### src/rtl/lu_pkg.sv
// Shared definitions for the bitwise logic unit: op-select width and the
// op encoding used by the decoder, control and the pipelined unit.
`timescale 1ns/1ps
package lu_pkg;

  localparam int OPW = 3;

  localparam logic [OPW-1:0] LU_AND  = 3'b000;
  localparam logic [OPW-1:0] LU_OR   = 3'b001;
  localparam logic [OPW-1:0] LU_XOR  = 3'b010;
  localparam logic [OPW-1:0] LU_NOR  = 3'b011;
  localparam logic [OPW-1:0] LU_NOT  = 3'b100;
  localparam logic [OPW-1:0] LU_ANDN = 3'b101;
  localparam logic [OPW-1:0] LU_PASS = 3'b110;
  localparam logic [OPW-1:0] LU_RSVD = 3'b111;

endpackage

### src/rtl/lu_pipe_reg.sv
// One pipeline slot: a valid bit plus a data word, both loaded on ld.
// The valid bit always clears on reset; the data word clears on reset only
// when RST_DATA is set (used where the data is visible at the unit outputs).
`timescale 1ns/1ps
module lu_pipe_reg #(
  parameter int WIDTH    = 32,
  parameter bit RST_DATA = 1'b0
) (
  input  logic             clk,
  input  logic             reset,
  input  logic             ld,
  input  logic             vld_in,
  input  logic [WIDTH-1:0] d,
  output logic             vld,
  output logic [WIDTH-1:0] q
);

  // Valid bit: cleared by reset, otherwise follows the upstream valid on load
  always_ff @(posedge clk) begin
    if (reset)   vld <= 1'b0;
    else if (ld) vld <= vld_in;
  end

  // Data word: loaded alongside the valid bit, stale contents allowed when invalid
  always_ff @(posedge clk) begin
    if (RST_DATA && reset) q <= '0;
    else if (ld)           q <= d;
  end

endmodule

### src/rtl/logic_unit_pipe.sv
// Two-stage pipelined bitwise logic unit with valid/ready on both sides.
// S1 captures op/A/B, the op mux sits between S1 and S2, S2 drives the outputs
// directly. Optional zero/parity flags are built when LU_FLAGS_EN is defined.
`timescale 1ns/1ps
module logic_unit_pipe
  import lu_pkg::*;
#(
  parameter int WIDTH = 32
) (
  input  logic             clk,
  input  logic             reset,
  input  logic             in_valid,
  output logic             in_ready,
  input  logic [OPW-1:0]   in_op,
  input  logic [WIDTH-1:0] in_a,
  input  logic [WIDTH-1:0] in_b,
  output logic             out_valid,
  input  logic             out_ready,
  output logic [WIDTH-1:0] out_res
`ifdef LU_FLAGS_EN
  ,
  output logic             out_zero,
  output logic             out_par
`endif
);

  localparam int S1W = OPW + 2 * WIDTH;
`ifdef LU_FLAGS_EN
  localparam int S2W = WIDTH + 2;
`else
  localparam int S2W = WIDTH;
`endif

  logic             vld_p1;
  logic             vld_p2;
  logic             ld_p2;
  logic             s2_adv;
  logic [S1W-1:0]   q_p1;
  logic [OPW-1:0]   op_p1;
  logic [WIDTH-1:0] a_p1;
  logic [WIDTH-1:0] b_p1;
  logic [WIDTH-1:0] res_p1;
  logic [S2W-1:0]   d_p2;
  logic [S2W-1:0]   q_p2;

  function automatic logic [WIDTH-1:0] lu_eval(input logic [OPW-1:0]   op,
                                               input logic [WIDTH-1:0] a,
                                               input logic [WIDTH-1:0] b);
    case (op)
      LU_AND:  return a & b;
      LU_OR:   return a | b;
      LU_XOR:  return a ^ b;
      LU_NOR:  return ~(a | b);
      LU_NOT:  return ~a;
      LU_ANDN: return a & ~b;
      LU_PASS: return a;
      default: return '0;
    endcase
  endfunction

  // S2 loads whenever it is empty or its result is being consumed; S1 can take
  // a new beat whenever it is empty or its beat moves on to S2 this edge.
  assign ld_p2    = ~vld_p2 | out_ready;
  assign s2_adv   = vld_p1 & ld_p2;
  assign in_ready = ~reset & (~vld_p1 | s2_adv);

  // ---- stage boundary: inputs -> S1 (op, A, B) ----
  lu_pipe_reg #(
    .WIDTH    (S1W),
    .RST_DATA (1'b0)
  ) u_s1 (
    .clk    (clk),
    .reset  (reset),
    .ld     (in_ready),
    .vld_in (in_valid),
    .d      ({in_op, in_a, in_b}),
    .vld    (vld_p1),
    .q      (q_p1)
  );

  assign {op_p1, a_p1, b_p1} = q_p1;

  // Op mux between S1 and S2
  always_comb begin
    res_p1 = lu_eval(op_p1, a_p1, b_p1);
  end

`ifdef LU_FLAGS_EN
  assign d_p2 = {~|res_p1, ^res_p1, res_p1};
`else
  assign d_p2 = res_p1;
`endif

  // ---- stage boundary: S1 -> S2 (result, flags) ----
  lu_pipe_reg #(
    .WIDTH    (S2W),
    .RST_DATA (1'b1)
  ) u_s2 (
    .clk    (clk),
    .reset  (reset),
    .ld     (ld_p2),
    .vld_in (vld_p1),
    .d      (d_p2),
    .vld    (vld_p2),
    .q      (q_p2)
  );

  assign out_valid = vld_p2;
  assign out_res   = q_p2[WIDTH-1:0];
`ifdef LU_FLAGS_EN
  assign out_zero  = q_p2[WIDTH+1];
  assign out_par   = q_p2[WIDTH];
`endif

endmodule

### config.mk
export PLATFORM = ihp-sg13g2
export DESIGN_NAME = logic_unit_pipe
export DESIGN_NICKNAME = d
export VERILOG_FILES = /design/src/rtl/lu_pkg.sv /design/src/rtl/lu_pipe_reg.sv /design/src/rtl/logic_unit_pipe.sv
export SDC_FILE = /design/constraint.sdc
export NUM_CORES = 1
export LEC_CHECK = 0
export ABC_AREA = 1
export CORE_ASPECT_RATIO = 0.9
export CORE_UTILIZATION = 69
export CTS_CLUSTER_SIZE = 8
export DETAILED_ROUTE_END_ITERATION = 8
export DONT_BUFFER_PORTS = 1
export PLACE_DENSITY = 0.95
export RECOVER_POWER = 100
export SYNTH_ARGS = -nofsm -noshare
export SYNTH_HDL_FRONTEND = slang
export SYNTH_HIERARCHICAL = 1
export SYNTH_SLANG_ARGS = --single-unit
### constraint.sdc
create_clock -name clk -period 2.92 [get_ports clk]
set_clock_uncertainty 0.2 [all_clocks]
set_input_delay 0.73 -clock clk [delete_from_list [all_inputs] [get_ports clk]]
set_output_delay 0.73 -clock clk [all_outputs]
set_load 0.02 [all_outputs]
* After elaboration in Yosys (flattened, before gate mapping)
Index checks and enable logic that the tools add are counted.
** Word-level totals
- Register bits after elaboration :: 101
- Logic and storage cells :: 26
- Input bits :: 71
- Output and inout port bits :: 34
** Operators by class
- Multiplexer cells :: 1
- Reduce and logical (&&, ||, !) cells :: 1
- Equality and inequality tests :: 6
- Bitwise logic cells :: 14
** Operators with widths (number)
- $pmux W32 S7 :: 1
- $not A32 Y32 :: 3
- $and A32 B32 Y32 :: 2
- $or A32 B32 Y32 :: 1
- $xor A32 B32 Y32 :: 1
- $eq A3 B3 Y1 const B :: 3
- $eq A3 B2 Y1 const B :: 2
- $eq A3 B1 Y1 const B :: 1
- $logic_not A3 Y1 :: 1
- $not A1 Y1 :: 3
- $and A1 B1 Y1 :: 2
- $or A1 B1 Y1 :: 2

* Longest topological paths before layout
Gate-level depths: netlist (run 1).
- Depth after elaboration :: 5
- Mapped depth :: 13
- Depth with buffers taken out :: 11

* Modules after synthesis
The synthesis (run 1) kept the hierarchy.
** Modules (own cells, without submodules)
- lu_pipe_reg (u_s1) :: area an instance 5109.4 um^2, sequential area each 3331.2 um^2, cells an instance 293, times used 1
- lu_pipe_reg (u_s2) :: area an instance 3648.8 um^2, sequential area each 1616.6 um^2, cells an instance 244, times used 1
- logic_unit_pipe :: area an instance 3010.1 um^2, sequential area each 0.0 um^2, cells an instance 364, times used 1

* Worst setup path after synthesis (run 1)
Ideal clock, no wire load.
- Path kind :: input to output
- Start :: input out_ready
- End :: output in_ready
- Required time :: 1.990 ns
- Arrival :: 1.086 ns
- Stages on the path :: 3
- Path buffers :: 0
- Slack :: 0.904 ns
- Cell sequence :: nand2b_1 > nor2b_1 > nor2_1
** On the way
- Cells in the longest elaborated chain, start to end :: 4
** RTL lines
- from (decl) :: RTL line logic_unit_pipe.sv:18 : input logic out_ready,
- $or A1 B1 Y1 :: RTL line logic_unit_pipe.sv:63 : assign ld_p2 = ~vld_p2 | out_ready;
- $and A1 B1 Y1 :: RTL line logic_unit_pipe.sv:64 : assign s2_adv = vld_p1 & ld_p2;
- $or A1 B1 Y1 :: RTL line logic_unit_pipe.sv:65 : assign in_ready = ~reset & (~vld_p1 | s2_adv);
- $and A1 B1 Y1 :: RTL line logic_unit_pipe.sv:65
- to (decl) :: RTL line logic_unit_pipe.sv:13 : output logic in_ready,
No other way between the ends.

* Final worst setup path (run 1)
Ends and elaborated chain as after synthesis.

==> key figures, run 1 <==
Outcome
  – Status: finished with violations
  – Failing checks: max-fanout violations

Clock network
  – CTS H-tree lvls: 4
  – Clock sinks: 101
  – Clk slew on worst S/H paths: 0.04 ns
  – Hold_buf cts: 0
  – Clock Root Buffer: buf_4
  – Post_cts resized: 0
  – CTS tree: built
  – Insertion delay to the later sink of the worst-skew pair: 0.34 ns
  – Num CTS Buffers: 17
  – Max clock buf depth: 2
  – Post-CTS Setup Bufs: 0

Placement
  – Port-buffer cells: 0
  – Pre-CTS setup slack: 0.606 ns
  – RePlAce Congestion: 0.521
  – Placed cell area: 0.0121 sq mm
  – HPWL after DPL: 16000 microns

Setup path
  – Worst Path Max Fanout: 7
  – Startpoint Class: input port
  – CP peak stage delay: 0.41 ns
  – R2R Setup Slk: 0.90 ns
  – Critical Path End Type: primary output
  – Worst Setup SP: out_ready
  – R2R Path Start: u_s1/q[65]$_DFFE_PP_
  – CP Capture Point: in_ready
  – Slowest CP cell: nor2_1
  – Worst EP arrival: 1.27 ns
  – Worst R2R Path Depth: 13
  – Crit path kind: input port to primary output
  – Reg2Reg Capture Point: u_s2/q[20]$_SDFFE_PP0P_
  – Critical path, cell by cell: nand2b_1 -> nor2b_1 -> nor2_1
  – CP Data Required Time: 1.99 ns

Layout
  – Cell area after layout: 0.0125 sq mm
  – Layout cell share with drive strength beyond 1: 8.79%
  – Filler cells: 796
  – Final net count: 1109
  – Area Growth Syn to Fin: 5.87%
  – Antenna fix cells: 0
  – Post-Route Utilization: 75.0%

GRT
  – Number of global-route vias before repair: 5466
  – GRT overflow: 0
  – First-pass GRT wire length: 32700 microns
  – Global-route usage over all layers: 10.1%
  – Metal4 usage: 0%
  – Initial antenna violation count: 0
  – Grt peak-use layer: Metal2
  – GR Layer Usage Metal2: 24.6%
  – Routing usage on Metal3: 16.5%
  – Largest net degree at the start of global routing: 17

Routing
  – Routed wire per std cell: 19.5 microns
  – Vias per inst: 5.25
  – Metal3 routed WL: 9160 microns
  – Post-route Metal2 wirelength: 10500 microns
  – Antenna-violating nets left: 0
  – Routed wire length: 20400 microns
  – DRT Pass-1 Iters: 4
  – Wire length on Metal4: 690 microns
  – Via Count: 5495
  – Number of DRC markers in iteration 0: 370
  – Number of remaining DRC errors: 0

Floorplanning
  – Num tapcells: 0
  – Core Region: 0.0166 sq mm
  – Starting Density: 70.9%
  – Die Width: 173 microns
  – Die Height: 159 microns
  – Boundary pin count: 105
  – Row cnt: 32
  – Die footprint: 0.0274 sq mm

Timing
  – Final setup fails: 0
  – Max-fanout violation count: 1
  – Slew Limit Fails: 0
  – Final setup TNS: 0 ns
  – Peak Freq: 454 MHz
  – Fin crit period: 2.20 ns
  – Fin crit share: 75.4%
  – Final hold violations: 0
  – Slew margin rel.: 78.5%
  – RSZ-0062 raised after global routing: no
  – Final setup margin: 0.718 ns
  – Worst slew pin tran: 0.539 ns

Synth
  – Top FF cell, synth: dfrbpq_1
  – Largest area contributor in the netlist: dfrbpq_1
  – Ranking of synthesized cells by area: dfrbpq_1 42%, nand2_1 12%, inv_1 9.3%
  – Top cells by count, synth: 202 x inv_1, 201 x nand2_1, 101 x dfrbpq_1, 100 x o21ai_1, 53 x a21oi_1
  – Synth unique cells: 23
  – Synth warnings: 5
  – Most frequent cell after synthesis: inv_1
  – Register area share after synthesis: 42.0%
  – Synth top area share: 42.0%
  – Synthesized cell area: 0.0118 sq mm
  – Mapped Cells: 901
  – Syn Area/Cell: 13.1 sq um
  – Seq cells post-synth: 101

Pwr
  – PD cells: 279 mW/mm^2
  – Worst vdd ir: 4670 uV
  – Lkg Pwr: 316 nW
  – Total Power: 3.47 mW

Job
  – # Max-Cap Violations: 0

Min path
  – Min-Delay Path Class: register to register
## per-stage QoR
step | hold WS (ns) | cells
detailed placement | 0.0935 | 1019
finish | 0.103 | 1047
CTS | 0.104 | 1047
floorplan | 0.0796 | 1000
global placement | 0.0905 | 1019
global route | 0.124 | 1047
## cells by family after synthesis
| family | after synthesis | synth area share (%) |
|---|---|---|
| buffers and inverters | 253 | 17.4 |
| AND/OR/NAND/NOR | 382 | 27.4 |
| flip-flops | 101 | 42.0 |
| other | 2 | 0.123 |
| AO/OA/AOI/OAI | 163 | 13.0 |
## report_power, final
part           switching [mW]  internal, mW
Combinational           0.347         0.185
Sequential              0.118          2.04
Clock                   0.350         0.425
## how the worst min path moves through the flow
stage	startpoint	to	cells past startpoint
2_1_floorplan	u_s1/q[33]$_DFFE_PP_	u_s1/q[33]$_DFFE_PP_	2
3_3_place_gp	u_s1/q[49]$_DFFE_PP_	u_s1/q[49]$_DFFE_PP_	2
3_5_place_dp	u_s1/q[43]$_DFFE_PP_	u_s1/q[43]$_DFFE_PP_	2
4_1_cts	u_s1/q[43]$_DFFE_PP_	u_s1/q[43]$_DFFE_PP_	2
5_1_grt	u_s1/q[32]$_DFFE_PP_	u_s1/q[32]$_DFFE_PP_	2
6_report	u_s1/q[43]$_DFFE_PP_	u_s1/q[43]$_DFFE_PP_	2
## metal layers
metal | vias up | share of wire [%]
Metal1 | 2978 | -
Metal2 | 2366 | 52
Metal3 | 149 | 45
Metal4 | 2 | 3.4
Metal5 | - | 0.059
## placed cells by master (no fill, tap or decap)
master / n
a21oi_1: 56
a21oi_2: 7
buf_1: 67
buf_4: 1
buf_8: 16
dfrbpq_1: 101
inv_1: 214
inv_2: 1
inv_4: 1
nand2_1: 207
nand2_2: 36
nand2b_1: 2
nand3_1: 36
nor2_1: 35
nor2b_1: 5
nor2b_2: 30
nor3_1: 31
o21ai_1: 100
tiehi: 101
## cell type report
class                   count  area, sq um  share of cell area (%)
clock inverters            11         59.9                   0.481
flip-flops and latches    101         4950                    39.7
repair buffers             67          486                    3.90
clock buffers              17          392                    3.15
inverters                 205         1120                    9.01
tie cells                 101          733                    5.88
multi-input cells         545         4720                    37.9
## worst max-delay path: cells and delay by family
| kind | cells | cell delay, ns |
|---|---|---|
| simple gates | 3 | 0.54 |
## registers in the layout (all words and copies together), names as in the netlist
register	cells
u_s1/q	67
u_s1/vld	1
u_s2/q	32
u_s2/vld	1
Note: power is estimated with default switching activity, not from simulation.
==> inputs of run 2 (changes only) <==
--- a/config.mk
+++ b/config.mk
@@ -7,11 +7,11 @@
 export LEC_CHECK = 0
 export ABC_AREA = 1
 export CORE_ASPECT_RATIO = 0.9
-export CORE_UTILIZATION = 69
+export CORE_UTILIZATION = 64
 export CTS_CLUSTER_SIZE = 8
 export DETAILED_ROUTE_END_ITERATION = 8
 export DONT_BUFFER_PORTS = 1
-export PLACE_DENSITY = 0.95
+export PLACE_DENSITY = 0.94
 export RECOVER_POWER = 100
 export SYNTH_ARGS = -nofsm -noshare
 export SYNTH_HDL_FRONTEND = slang
==> constraint.sdc (replaced) <==
create_clock -name clk -period 2.2 [get_ports clk]
set_clock_uncertainty 0.2 [all_clocks]
set_input_delay 0.55 -clock clk [delete_from_list [all_inputs] [get_ports clk]]
set_output_delay 0.55 -clock clk [all_outputs]
set_load 0.02 [all_outputs]
==> key figures, run 2 (synthesis gave the netlist of run 1 again) <==
Outcome
  – Status: finished with violations
  – Failing checks: max-fanout violations

Floorplanning
  – Die Height: 164 microns (+3.0%)
  – Die footprint: 0.0291 sq mm (+6.1%)
  – Starting Density: 66.2% (-4.7 points)
  – Boundary pin count: 105 (unchanged)
  – Core Region: 0.0178 sq mm (+7.1%)
  – Num tapcells: 0 (unchanged)
  – Row cnt: 33 (+3.1%)
  – Die Width: 178 microns (+3.1%)

GRT
  – Number of global-route vias before repair: 5504 (+0.70%)
  – First-pass GRT wire length: 34600 microns (+5.9%)
  – Routing usage on Metal3: 15.2% (-1.3 points)
  – Global-route usage over all layers: 10.3% (+0.20 points)
  – Largest net degree at the start of global routing: 17 (unchanged)
  – GRT overflow: 0 (unchanged)
  – Metal4 usage: 0% (unchanged)
  – GR Layer Usage Metal2: 27.4% (+2.8 points)
  – Initial antenna violation count: 0 (unchanged)
  – Grt peak-use layer: Metal2

Layout
  – Filler cells: 855 (+7.4%)
  – Register area: 0.00495 sq mm (unchanged)
  – Most common cell after layout, fill and taps aside: inv_1
  – Antenna fix cells: 0 (unchanged)
  – Register with the most flip-flops: u_s1/q
  – Largest registers: u_s1/q x67, u_s2/q x32
  – Final net count: 1111 (+0.18%)
  – Largest register FFs: 67 (unchanged)
  – Post-Route Utilization: 72.5% (-2.5 points)
  – Area Growth Syn to Fin: 9.54%
  – Area of the multi-input gates: 0.00474 sq mm (+0.54%)
  – Layout cell share with drive strength beyond 1: 9.72% (+0.94 points)
  – Commonest non-fill, non-tap cells in the layout: 213 x inv_1, 203 x nand2_1, 101 x dfrbpq_1, 101 x tiehi, 100 x o21ai_1

Pwr
  – Int Power: 4.07 mW (+53%)
  – Total Power: 5.26 mW (+52%)
  – Net Sw Frac: 22.7% (-0.84 points)
  – Sequential Power Share: 54.7% (-7.6 points)
  – Worst vdd ir: 5910 uV (+27%)
  – Lkg Pwr: 378 nW (+19%)
  – Power share of the clock group: 31.6% (+9.2 points)
  – Logic pwr share: 13.7% (-1.6 points)
  – Switch Pwr: 1.19 mW (+46%)
  – PD cells: 408 mW/mm^2 (+47%)

Routing
  – Antenna-violating nets left: 0 (unchanged)
  – Via Count: 5639 (+2.6%)
  – Number of DRC markers in iteration 0: 495 (+34%)
  – Routed wire length: 21700 microns (+6.7%)
  – Routed wire per std cell: 20.7 microns (+6.5%)
  – Number of remaining DRC errors: 0 (unchanged)
  – Vias per inst: 5.38 (+2.4%)
  – DRT Pass-1 Iters: 4 (unchanged)

Setup path
  – Slowest CP cell: nor2_1
  – Worst R2R Path Depth: 13 (unchanged)
  – Crit path kind: register to register
  – Startpoint Class: register
  – CP Data Required Time: 2.18 ns (+0.19 ns)
  – Critical Path End Type: register
  – Critical path, cell by cell: nor2_1 -> nand2_1 -> nand2_2 -> buf_1 -> buf_2 -> nand2_1 -> nand2_1 -> nor2_1 -> a21oi_2 -> inv_1 -> nand2_1 -> nand2_1 -> nor2b_2
  – Worst EP arrival: 1.88 ns (+0.61 ns)
  – CP peak stage delay: 0.26 ns (-0.15 ns)
  – Worst Path Max Fanout: 7 (unchanged)
  – R2R Setup Slk: 0.29 ns (-0.61 ns)
  – Crit-path most repeated cell: nand2_1

Clock network
  – Clock sinks: 101 (unchanged)
  – CTS H-tree lvls: 4 (unchanged)
  – Clk slew on worst S/H paths: 0.03 ns (about the same)
  – Clock Root Buffer: buf_8
  – Max clock buf depth: 2 (unchanged)
  – Insertion delay to the later sink of the worst-skew pair: 0.29 ns (-0.05 ns)
  – Post_cts resized: 0 (unchanged)
  – Post-CTS Setup Bufs: 0 (unchanged)
  – Num CTS Buffers: 17 (unchanged)
  – Hold_buf cts: 0 (unchanged)
  – CTS tree: built

Placement
  – RePlAce Congestion: 0.518 (-0.67%)
  – HPWL after DPL: 16600 microns (+3.8%)
  – Pre-CTS setup slack: 0.417 ns (-0.189 ns)
  – Port-buffer cells: 0 (unchanged)

Min path
  – Hold-critical path depth: 2 (unchanged)
  – Min-Delay Path Class: register to register

Timing
  – Hold slack: 0.102 ns (-0.00116 ns)
  – Max-fanout violation count: 1 (unchanged)
  – Slew Limit Fails: 0 (unchanged)
  – Slew margin rel.: 84.4% (+5.9 points)
  – Fin crit share: 86.7%
  – Final setup TNS: 0 ns (unchanged)
  – Final setup margin: 0.292 ns (-0.426 ns)
  – Worst slew pin tran: 0.390 ns (-0.148 ns)
  – Fin crit period: 1.91 ns
  – Final setup fails: 0 (unchanged)
  – Peak Freq: 524 MHz
  – Final hold violations: 0 (unchanged)
  – RSZ-0062 raised after global routing: no

Job
  – # Max-Cap Violations: 0 (unchanged)
run 2: cell count changes in the layout (fill, tap and decap cells not counted):
cell	delta
buf_16	+16
buf_8	-15
nand2_1	-4
nand2_2	+4
buf_2	+3
a21oi_1	-2
a21oi_2	+2
buf_1	-1
buf_4	-1
inv_1	-1
inv_16	+1
run 2: power by group through the flow:
stage               sequential (mW)  clock (mW)  combinational [mW]
detailed placement             2.90           0               0.696
global placement               2.90           0               0.664
global route                   2.90        1.76               0.819
CTS                            2.88        1.69               0.714
finish                         2.88        1.66               0.721
floorplan                      2.86           0               0.614
run 2: final cells by class:
class                   count  area share (%)
repair buffers             69            3.93
tie cells                 101            5.69
inverters                 205            8.94
clock buffers              17            5.81
flip-flops and latches    101            38.4
clock inverters            11           0.464
multi-input cells         545            36.8
run 2: metrics by stage:
step,cells,area (sq um)
floorplan,1000,12500
global placement,1021,12100
detailed placement,1021,12100
CTS,1049,12900
global route,1049,12900
finish,1049,12900
run 2: worst paths after layout:
kind / start / end
max reg2reg: u_s1/q[64]$_DFFE_PP_ / u_s2/q[26]$_SDFFE_PP0P_
min: u_s1/q[48]$_DFFE_PP_ / u_s1/q[48]$_DFFE_PP_
max: u_s1/q[64]$_DFFE_PP_ / u_s2/q[26]$_SDFFE_PP0P_
min reg2reg: u_s1/q[48]$_DFFE_PP_ / u_s1/q[48]$_DFFE_PP_
run 2: critical path: cells and delay by family (launching register included):
kind	cells	cell delay (ns)
flops	1	0.23
buf+inv	3	0.41
simple gates	9	0.88
compound gates	1	0.06
run 2: routing by layer:
metal,vias to the layer above,routed length (microns)
Metal1,2990,-
Metal2,2468,11700
Metal3,181,9120
Metal4,0,953
Metal5,-,0
==> inputs of run 3 (changes only) <==
--- a/config.mk
+++ b/config.mk
@@ -6,13 +6,14 @@
 export NUM_CORES = 1
 export LEC_CHECK = 0
 export ABC_AREA = 1
-export CORE_ASPECT_RATIO = 0.9
+export CORE_ASPECT_RATIO = 1.2
 export CORE_UTILIZATION = 64
 export CTS_CLUSTER_SIZE = 8
 export DETAILED_ROUTE_END_ITERATION = 8
 export DONT_BUFFER_PORTS = 1
 export PLACE_DENSITY = 0.94
 export RECOVER_POWER = 100
+export SETUP_SLACK_MARGIN = 0.4
 export SYNTH_ARGS = -nofsm -noshare
 export SYNTH_HDL_FRONTEND = slang
 export SYNTH_HIERARCHICAL = 1
==> key figures, run 3 (synthesis gave the netlist of run 1 again) <==
Outcome
  – Failing checks: max-fanout violations
  – Status: finished with violations

Setup path
  – Slowest CP cell: dfrbpq_1
  – Crit path kind: register to register
  – CP peak stage delay: 0.23 ns (-0.03 ns)
  – Largest delay contributor family on the critical path: simple AND/OR/NAND/NOR gates
  – Worst Path Max Fanout: 8 (+1)
  – R2R Setup Slk: 0.39 ns (+0.10 ns)
  – Critical Path End Type: register
  – R2R Path Start: u_s1/q[66]$_DFFE_PP_
  – Reg2Reg Capture Point: u_s2/q[21]$_SDFFE_PP0P_
  – Worst EP arrival: 1.79 ns (-0.09 ns)
  – Critical Path Stages: 14 (+1)
  – Critical path, cell by cell: inv_4 -> buf_2 -> nand3_1 -> buf_1 -> nand2_1 -> buf_1 -> nand2_1 -> nand2_1 -> nor2_1 -> a21oi_2 -> inv_1 -> nand2_1 -> nand2_1 -> nor2b_2
  – CP Buf/Inv Count: 5 (+2)
  – CP Data Required Time: 2.18 ns (about the same)
  – Crit-path most repeated cell: nand2_1
  – Worst R2R Path Depth: 14 (+1)
  – Startpoint Class: register

Layout
  – Largest register FFs: 67 (unchanged)
  – Area Growth Syn to Fin: 10.6%
  – Register with the most flip-flops: u_s1/q
  – Largest registers: u_s1/q x67, u_s2/q x32
  – Commonest non-fill, non-tap cells in the layout: 213 x inv_1, 206 x nand2_1, 101 x dfrbpq_1, 101 x tiehi, 100 x o21ai_1
  – Post-Route Utilization: 73.4% (+0.95 points)
  – Final net count: 1125 (+1.3%)
  – Most common cell after layout, fill and taps aside: inv_1
  – Antenna fix cells: 0 (unchanged)
  – Post-Layout Cell Count: 1063 (+1.3%)
  – Layout cell share with drive strength beyond 1: 9.69% (-0.034 points)

Clock network
  – Max clock buf depth: 2 (unchanged)
  – CTS tree: built
  – Insertion delay to the later sink of the worst-skew pair: 0.30 ns (about the same)
  – Clock Root Buffer: buf_8
  – Clk slew on worst S/H paths: 0.03 ns (about the same)
  – Num CTS Buffers: 17 (unchanged)
  – Hold_buf cts: 0 (unchanged)
  – CTS H-tree lvls: 4 (unchanged)
  – Clock sinks: 101 (unchanged)

Routing
  – Number of DRC markers in iteration 0: 405 (-18%)
  – Routed wire per std cell: 20.2 microns (-2.5%)
  – Number of remaining DRC errors: 0 (unchanged)
  – Antenna-violating nets left: 0 (unchanged)
  – DRT Pass-1 Iters: 5 (+1)
  – Routed wire length: 21500 microns (-1.2%)
  – Via Count: 5747 (+1.9%)
  – Vias per inst: 5.41 (+0.57%)

Timing
  – Final setup fails: 0 (unchanged)
  – Final hold violations: 0 (unchanged)
  – Final setup TNS: 0 ns (unchanged)
  – Fin crit share: 82.4% (-4.3 points)
  – Max-fanout violation count: 1 (unchanged)
  – Final setup margin: 0.387 ns (+0.0951 ns)
  – Worst slew pin tran: 0.331 ns (-0.0592 ns)
  – Fin crit period: 1.81 ns (-0.0951 ns)
  – Peak Freq: 551 MHz (+5.2%)
  – Slew Limit Fails: 0 (unchanged)
  – Hold slack: 0.103 ns (+0.00115 ns)
  – Slew margin rel.: 86.8% (+2.4 points)
  – RSZ-0062 raised after global routing: no

Min path
  – Min-Delay Path Class: register to register
  – Hold Crit Start: u_s1/q[48]$_DFFE_PP_
  – Hold-critical path depth: 2 (unchanged)
  – Hold path endpoint: u_s1/q[48]$_DFFE_PP_

Floorplanning
  – Boundary pin count: 105 (unchanged)
  – Num tapcells: 0 (unchanged)
  – Die Height: 184 microns (+12%)
  – Row cnt: 38 (+15%)
  – Die Width: 159 microns (-11%)
  – Die footprint: 0.0291 sq mm (about the same)
  – Starting Density: 66.4% (+0.24 points)
  – Core Region: 0.0177 sq mm (-0.36%)

Pwr
  – PD cells: 404 mW/mm^2 (-1.1%)
  – Lkg Pwr: 369 nW (-2.4%)
  – Worst vdd ir: 6800 uV (+15%)

Job
  – # Max-Cap Violations: 0 (unchanged)

GRT
  – Grt peak-use layer: Metal2
  – Number of global-route vias before repair: 5391 (-2.1%)
  – Largest net degree at the start of global routing: 17 (unchanged)
  – Initial antenna violation count: 0 (unchanged)
  – GRT overflow: 0 (unchanged)
  – Routing usage on Metal3: 13.8% (-1.4 points)
  – First-pass GRT wire length: 33600 microns (-2.9%)
  – Global-route usage over all layers: 9.99% (-0.31 points)
  – GR Layer Usage Metal2: 27.9% (+0.53 points)
  – Metal4 usage: 0.110% (+0.11 points)

Placement
  – Pre-CTS setup slack: 0.275 ns (-0.142 ns)
  – RePlAce Congestion: 0.505 (-2.5%)
  – Port-buffer cells: 0 (unchanged)
  – HPWL after DPL: 16500 microns (-0.75%)
  – Placed Cells: 1025 (+0.39%)
-- run 3: cell types whose count changed in the layout (fill, tap and decap cells not counted) --
cell           change
buf_1              +9
buf_2              +1
buf_4              +3
dlygate4sd2_1      +1
nand2_1            +3
nand2_2            -3
-- run 3: worst max path at each step --
stage	startpoint	endpoint	slack [ns]
after global placement	out_ready	u_s1/q[38]$_DFFE_PP_	0.32
after CTS	u_s1/q[66]$_DFFE_PP_	u_s2/q[21]$_SDFFE_PP0P_	0.45
after floorplan	out_ready	in_ready	0.54
final	u_s1/q[66]$_DFFE_PP_	u_s2/q[21]$_SDFFE_PP0P_	0.39
after detailed placement	out_ready	u_s1/q[9]$_DFFE_PP_	0.28
after global routing	u_s1/q[66]$_DFFE_PP_	u_s2/q[21]$_SDFFE_PP0P_	0.27
-- run 3: routing by layer --
metal,vias to the layer above,wire length (microns)
Metal2,2506,11700
Metal3,212,8490
Metal5,-,35
Metal1,3025,-
Metal4,4,1240
-- run 3: layout make-up --
cell class                 count  area, sq um
tie                          101          733
inverter                     205         1150
timing repair buffer          83          639
fill                         847         4710
clock inverter                11         59.9
sequential                   101         4950
multi-input combinational    545         4730
clock buffer                  17          749
-- run 3: tightest hold or removal path, delay by kind of cell, from the launching register on --
| kind | cells | cell delay [ns] |
|---|---|---|
| DFF | 1 | 0.18 |
| AOI/OAI and AO/OA | 1 | 0.05 |
| buffers and inverters | 1 | 0.04 |
-- run 3: where the power goes --
group	internal, mW	total (mW)	switching [mW]
Combinational	0.258	0.723	0.464
Sequential	2.72	2.88	0.159
Clock	1.10	1.65	0.551
Total	4.08	5.25	1.17
-- run 3: stage by stage --
stage               total power, mW  area (sq um)
finish                         5.25         13000
global route                   5.47         13000
CTS                            5.28         13000
detailed placement             3.60         12200
global placement               3.57         12200
floorplan                      3.47         12500
-- run 3: what timing repair did --
action,CTS,global route
endpoints found under the setup margin,6,28
pin swaps,2,4
hold endpoints to repair,0,0
gates resized for setup,0,9
setup buffers,3,7
